File: config.mk
export PLATFORM = ihp-sg13g2
export DESIGN_NAME = dmem_hs_flat
export DESIGN_NICKNAME = d
export VERILOG_FILES = /design/src/rtl/dmem_hs_if.sv /design/src/rtl/dmem_hs.sv /design/src/flat_wrapper.sv
export SDC_FILE = /design/constraint.sdc
export NUM_CORES = 2
export LEC_CHECK = 0
export BUFFER_PORTS_ARGS = -buffer_cell sg13g2_buf_4
export CORE_MARGIN = 20
export CORE_UTILIZATION = 50
export DETAILED_ROUTE_END_ITERATION = 7
export PLACE_DENSITY = 0.68
export SLEW_MARGIN = 20
export SYNTH_ARGS = -nofsm -noshare
export SYNTH_HDL_FRONTEND = slang
export SYNTH_SLANG_ARGS = --single-unit
File: constraint.sdc
create_clock -name clock -period 3.7 [get_ports clock]
set_input_delay 0.185 -clock clock [delete_from_list [all_inputs] [get_ports clock]]
set_output_delay 0.185 -clock clock [all_outputs]
set_load 0.01 [all_outputs]
File: src/rtl/dmem_hs_if.sv
// Request/response bundle between the MEM stage (master) and dmem_hs (slave).
// Master holds req and the request fields until it sees ready; completion is a one-cycle rvalid.
interface dmem_hs_if #(
  parameter int DATA_W = 16,
  parameter int ADDR_W = 8
);
  logic                  req;
  logic                  we;
  logic [ADDR_W-1:0]     addr;
  logic [DATA_W-1:0]     wdata;
  logic [DATA_W/8-1:0]   be;
  logic                  ready;
  logic                  rvalid;
  logic [DATA_W-1:0]     rdata;
  logic                  err;

  modport master (
    output req, we, addr, wdata, be,
    input  ready, rvalid, rdata, err
  );

  modport slave (
    input  req, we, addr, wdata, be,
    output ready, rvalid, rdata, err
  );
endinterface

File: src/rtl/dmem_hs.sv
// Byte-enabled data memory with req/ready/rvalid handshake; access LATENCY edges after accept, rvalid the cycle after.
// Backpressure: ready drops for LATENCY cycles per accepted request; requests are not queued.
module dmem_hs #(
  parameter int DATA_W  = 16,
  parameter int ADDR_W  = 8,
  parameter int DEPTH   = 256,
  parameter int LATENCY = 1
) (
  input  logic       clock,
  input  logic       reset_n,
  dmem_hs_if.slave   bus
);

  localparam int BE_W = DATA_W / 8;
  localparam logic [ADDR_W:0] DEPTH_L = (ADDR_W+1)'(DEPTH);

  typedef enum logic {IDLE = 1'b0, WAIT = 1'b1} state_t;

  state_t              state, state_nxt;
  logic [3:0]          cnt, cnt_nxt;
  logic                we_q;
  logic [ADDR_W-1:0]   addr_q;
  logic [DATA_W-1:0]   wdata_q;
  logic [BE_W-1:0]     be_q;

  logic                accept;
  logic                do_access;
  logic                acc_we;
  logic [ADDR_W-1:0]   acc_addr;
  logic [DATA_W-1:0]   acc_wdata;
  logic [BE_W-1:0]     acc_be;
  logic                in_range;

  logic [DATA_W-1:0]   mem [DEPTH];

  assign bus.ready = (state == IDLE);
  // reset_n gating keeps a zero-latency request from writing memory while reset is held
  assign accept    = bus.req && bus.ready && reset_n;
  assign in_range  = ({1'b0, acc_addr} < DEPTH_L);

  always_comb begin
    state_nxt = state;
    cnt_nxt   = cnt;
    do_access = 1'b0;
    acc_we    = we_q;
    acc_addr  = addr_q;
    acc_wdata = wdata_q;
    acc_be    = be_q;
    case (state)
      IDLE: begin
        if (accept) begin
          if (LATENCY == 0) begin
            do_access = 1'b1;
            acc_we    = bus.we;
            acc_addr  = bus.addr;
            acc_wdata = bus.wdata;
            acc_be    = bus.be;
          end else begin
            cnt_nxt   = 4'(LATENCY - 1);
            state_nxt = WAIT;
          end
        end
      end
      WAIT: begin
        if (cnt == 4'd0) begin
          do_access = 1'b1;
          state_nxt = IDLE;
        end else begin
          cnt_nxt = cnt - 4'd1;
        end
      end
      default: state_nxt = IDLE;
    endcase
  end

  always_ff @(posedge clock or negedge reset_n) begin
    if (!reset_n) begin
      state      <= IDLE;
      cnt        <= 4'd0;
      we_q       <= 1'b0;
      addr_q     <= '0;
      wdata_q    <= '0;
      be_q       <= '0;
      bus.rvalid <= 1'b0;
      bus.rdata  <= '0;
      bus.err    <= 1'b0;
    end else begin
      state      <= state_nxt;
      cnt        <= cnt_nxt;
      bus.rvalid <= do_access;
      if (accept) begin
        we_q    <= bus.we;
        addr_q  <= bus.addr;
        wdata_q <= bus.wdata;
        be_q    <= bus.be;
      end
      if (do_access) begin
        bus.err   <= !in_range;
        bus.rdata <= (!acc_we && in_range) ? mem[acc_addr] : '0;
      end
    end
  end

  always_ff @(posedge clock) begin
    if (do_access && acc_we && in_range) begin
      for (int i = 0; i < BE_W; i++) begin
        if (acc_be[i]) mem[acc_addr][8*i +: 8] <= acc_wdata[8*i +: 8];
      end
    end
  end

endmodule

File: src/flat_wrapper.sv
// flat-port wrapper written by rule: the top's interface ports become plain ports
module dmem_hs_flat 
#(
  parameter int DATA_W  = 16,
  parameter int ADDR_W  = 8,
  parameter int DEPTH   = 256,
  parameter int LATENCY = 1
)
  (clock, reset_n, bus_req, bus_we, bus_addr, bus_wdata, bus_be, bus_ready, bus_rvalid, bus_rdata, bus_err);
  dmem_hs_if #(.DATA_W(DATA_W), .ADDR_W(ADDR_W)) bus_i ();
  input  logic clock;
  input  logic reset_n;
  input wire logic [$bits(bus_i.req)-1:0] bus_req;
  input wire logic [$bits(bus_i.we)-1:0] bus_we;
  input wire logic [$bits(bus_i.addr)-1:0] bus_addr;
  input wire logic [$bits(bus_i.wdata)-1:0] bus_wdata;
  input wire logic [$bits(bus_i.be)-1:0] bus_be;
  output wire logic [$bits(bus_i.ready)-1:0] bus_ready;
  output wire logic [$bits(bus_i.rvalid)-1:0] bus_rvalid;
  output wire logic [$bits(bus_i.rdata)-1:0] bus_rdata;
  output wire logic [$bits(bus_i.err)-1:0] bus_err;
  assign bus_i.req = bus_req;
  assign bus_i.we = bus_we;
  assign bus_i.addr = bus_addr;
  assign bus_i.wdata = bus_wdata;
  assign bus_i.be = bus_be;
  assign bus_ready = bus_i.ready;
  assign bus_rvalid = bus_i.rvalid;
  assign bus_rdata = bus_i.rdata;
  assign bus_err = bus_i.err;
  dmem_hs #(.DATA_W(DATA_W), .ADDR_W(ADDR_W), .DEPTH(DEPTH), .LATENCY(LATENCY)) u_core (.clock(clock), .reset_n(reset_n), .bus(bus_i));
endmodule
==> impl_metrics.csv <==
group,metric,value,unit
cells_and_area,nNetsFinal,17888,
clocking,cts_buffer_depth,5,
placement,gp_congestion,0.602,
detailed_routing,drt_iter0_markers,7249,
yosys,yosysSeqAreaShare,56.8,%
clocking,ctsRootBufferMaster,"buf_16",
cells_and_area,area_delta_synth_final,15.3,%
clocking,cts_inserted_buffers,716,
global_route,gr-usage-metal2,28.5,%
setup_path,worstPathMaxFanout,8,
timing,fmax,290,MHz
clocking,path_clk_slew,30,ps
timing,setup_tns,0,ps
timing,worst_slew_pin_slew,1220,ps
timing,rsz0062_at_grt,"false",
floorplanning,core_area,713000,sq um
detailed_routing,drc,0,
global_route,grtUsagemetal4,1.59,%
detailed_routing,wl,873000,um
global_route,grt_pass1_vias,123476,
detailed_routing,dr.pass1.iters,5,
setup_path,required,4130,ps
timing,maxSlewViolCount,0,
global_route,grt_max_degree,17,
yosys,syn_inst,12844,
placement,dp_cells,17091,
power_and_ir_drop,ir_drop,6.31,mV
detailed_routing,via_per_inst,6.50,
setup_path,reg2reg_depth,12,
placement,hpwl,676000,um
min_path,min_from,"bus_addr[6]",
run_status,status,"finished with violations",
setup_path,path_class,"reg -> reg",
floorplanning,die-area,785000,sq um
floorplanning,start_util,50.2,%
run_status,violations,"fanout limit",
job,maxCapViolCount,0,
clocking,post-cts-setup-buffers,0,
global_route,grt_pass1_wl,1180000,um
yosys,ys_seq_elements,4145,
timing,drv_fanout,6,
floorplanning,io_pins,49,
yosys,syn_area_per_cell,27.9,sq um
timing,setup_viol,0,
detailed_routing,wl_per_cell,48.8,um
global_route,antenna_found_initial,18,
cells_and_area,finalInstanceArea,412000,sq um
clocking,hold_buffers,49,
global_route,grt_busiest_layer,"Metal2",
placement,io_buffers,47,
floorplanning,die_h,886,um
clocking,htreeDepth,7,
clocking,cts.sinks,4145,
floorplanning,die_width,886,um
setup_path,start_kind,"flip-flop",
timing,period_share,93.2,%
floorplanning,tap_cells,0,
global_route,overflow,0,
timing,fin_crit,3450,ps
clocking,cts_tree,"built",
setup_path,rr_startpoint,"u_core.acc_addr[1]",
global_route,grt_use_metal3,25.2,%
cells_and_area,drive_gt1_share,7.99,%
global_route,grt.total_usage,13.8,%
clocking,clk_latency,560,ps
min_path,whs_path_depth,3,
yosys,yosys_warnings,1,
setup_path,startpoint,"u_core.acc_addr[1]",
power_and_ir_drop,p_per_area,283,nW/um^2
yosys,synth.distinct_cells,39,
clocking,cts-resized-gates,0,
floorplanning,rows,223,
placement,place_area,379000,sq um
cells_and_area,fillers,33741,
yosys,syn_area,358000,sq um
cells_and_area,fin_cells,17873,
power_and_ir_drop,p_leak,21700,nW
min_path,min_path_type,"in -> reg",
timing,hold_viol_final,0,
detailed_routing,vias,116203,
setup_path,crit_arrival,3880,ps
timing,maxSlewHeadroom,51.3,%
detailed_routing,drtAntennaViolNets,0,
setup_path,end_kind,"flip-flop",
timing,worst_clock_skew,17.8,ps
==> power by group <==
part | switching (mW) | internal (mW)
Combinational | 6.48 | 5.35
Sequential | 0.421 | 61.7
Clock | 14.3 | 28.5
Total | 21.3 | 95.5
==> through the flow <==
step                      hold slack, ps  utilization (%)  setup slack (ps)  power (mW)
after floorplan                      280                -              2120        70.7
after global placement               296             53.1               367        74.1
after detailed placement             302             53.1               439        74.2
after CTS                           23.1             57.8               394         116
after global routing                10.2             57.9               243         119
final                                267             57.9               250         117
==> cells by family after synthesis <==
| group | Yosys count | synth area share (%) |
|---|---|---|
| other cells | 2 | 0.00406 |
| flops | 4145 | 56.8 |
| simple gates | 1285 | 3.32 |
| compound gates | 674 | 1.99 |
| buf+inv | 1587 | 6.41 |
| mux | 5151 | 31.5 |
==> state kept, by name, summed over array words and instances (netlist names) <==
register / cells
u_core.mem: 4096
u_core.acc_wdata: 16
u_core.bus.rdata: 16
u_core.bus.rvalid: 1
u_core.acc_be: 2
u_core.state: 1
u_core.acc_we: 1
u_core.acc_addr: 8
u_core.cnt: 4
==> cell usage after synthesis, drive strengths merged <==
master  instances  area [sq um]
and2           27           245
dfrbpq       4145        203000
nor2          622          5680
or3             1          12.7
o21ai         144          1310
nor2b          29           270
or4             9           131
tiehi           1          7.26
nand4          56           610
nand2         164          1270
or2            16           149
nor4           36           392
nand2b        123          1120
inv            10          87.1
nor3           58           548
and4           13           189
a21oi         107           971
mux4          970         37000
nand3b          9           114
buf          1577         22800
a221oi         67           973
and3           12           152
mux2         4181         75900
nand3         110           998
tielo           1          7.26
a22oi         351          3810
a21o            5          63.5
==> placed cells by master, fill, tap and decap left out, drive strengths merged, types with 13 or more instances in the layout <==
cell type    netlist  final
mux2            4181   4181
dfrbpq          4145   4145
tiehi              1   4096
buf             1577   2453
mux4             970    970
nor2             622    622
a22oi            351    351
nand2            164    164
o21ai            144    144
nand2b           123    123
nand3            110    110
a21oi            107    107
a221oi            67     67
nor3              58     58
nand4             56     56
dlygate4sd3        0     49
nor4              36     36
nor2b             29     29
and2              27     27
or2               16     16
and4              13     13
==> path summary, 6_finish.rpt <==
| kind | slack (ps) | endpoint |
|---|---|---|
| worst max-delay path | 250 | u_core.bus.rdata[1] |
| worst min-delay path | 270 | u_core.acc_addr[6] |
| worst max register to register | 250 | u_core.bus.rdata[1] |
| worst min register to register | 300 | u_core.cnt[0] |
| max in group asynchronous | 2140 | u_core.acc_addr[5] |
| min in group asynchronous | 350 | u_core.bus.rdata[6] |
==> critical path: stages, from the launching register on <==
cell      delay (ps)
dfrbpq_1         550
buf_16           220
buf_4            150
buf_8            120
buf_2            180
buf_1            180
mux4_1           220
mux2_1           210
a221oi_1         470
nand4_1          200
nor4_1           520
buf_1            220
o21ai_1           70
==> metal layers <==
metal,share of wire [%],wire (um)
Metal2,44,386000
Metal3,50,432000
Metal4,5.3,45900
Metal5,0.94,8180
==> layout make-up <==
class / instances / area, sq um / share of cell area (%)
sequential: 4145 / 203000 / 49.2
multi-input combinational: 7110 / 132000 / 32.0
clock buffer: 724 / 32800 / 7.96
tie: 4097 / 29700 / 7.21
timing repair buffer: 1778 / 14900 / 3.60
inverter: 10 / 87.1 / 0.0211
antenna: 8 / 43.5 / 0.0106
clock inverter: 1 / 5.44 / 0.00132
No activity file was read; power rests on OpenSTA's default activity.
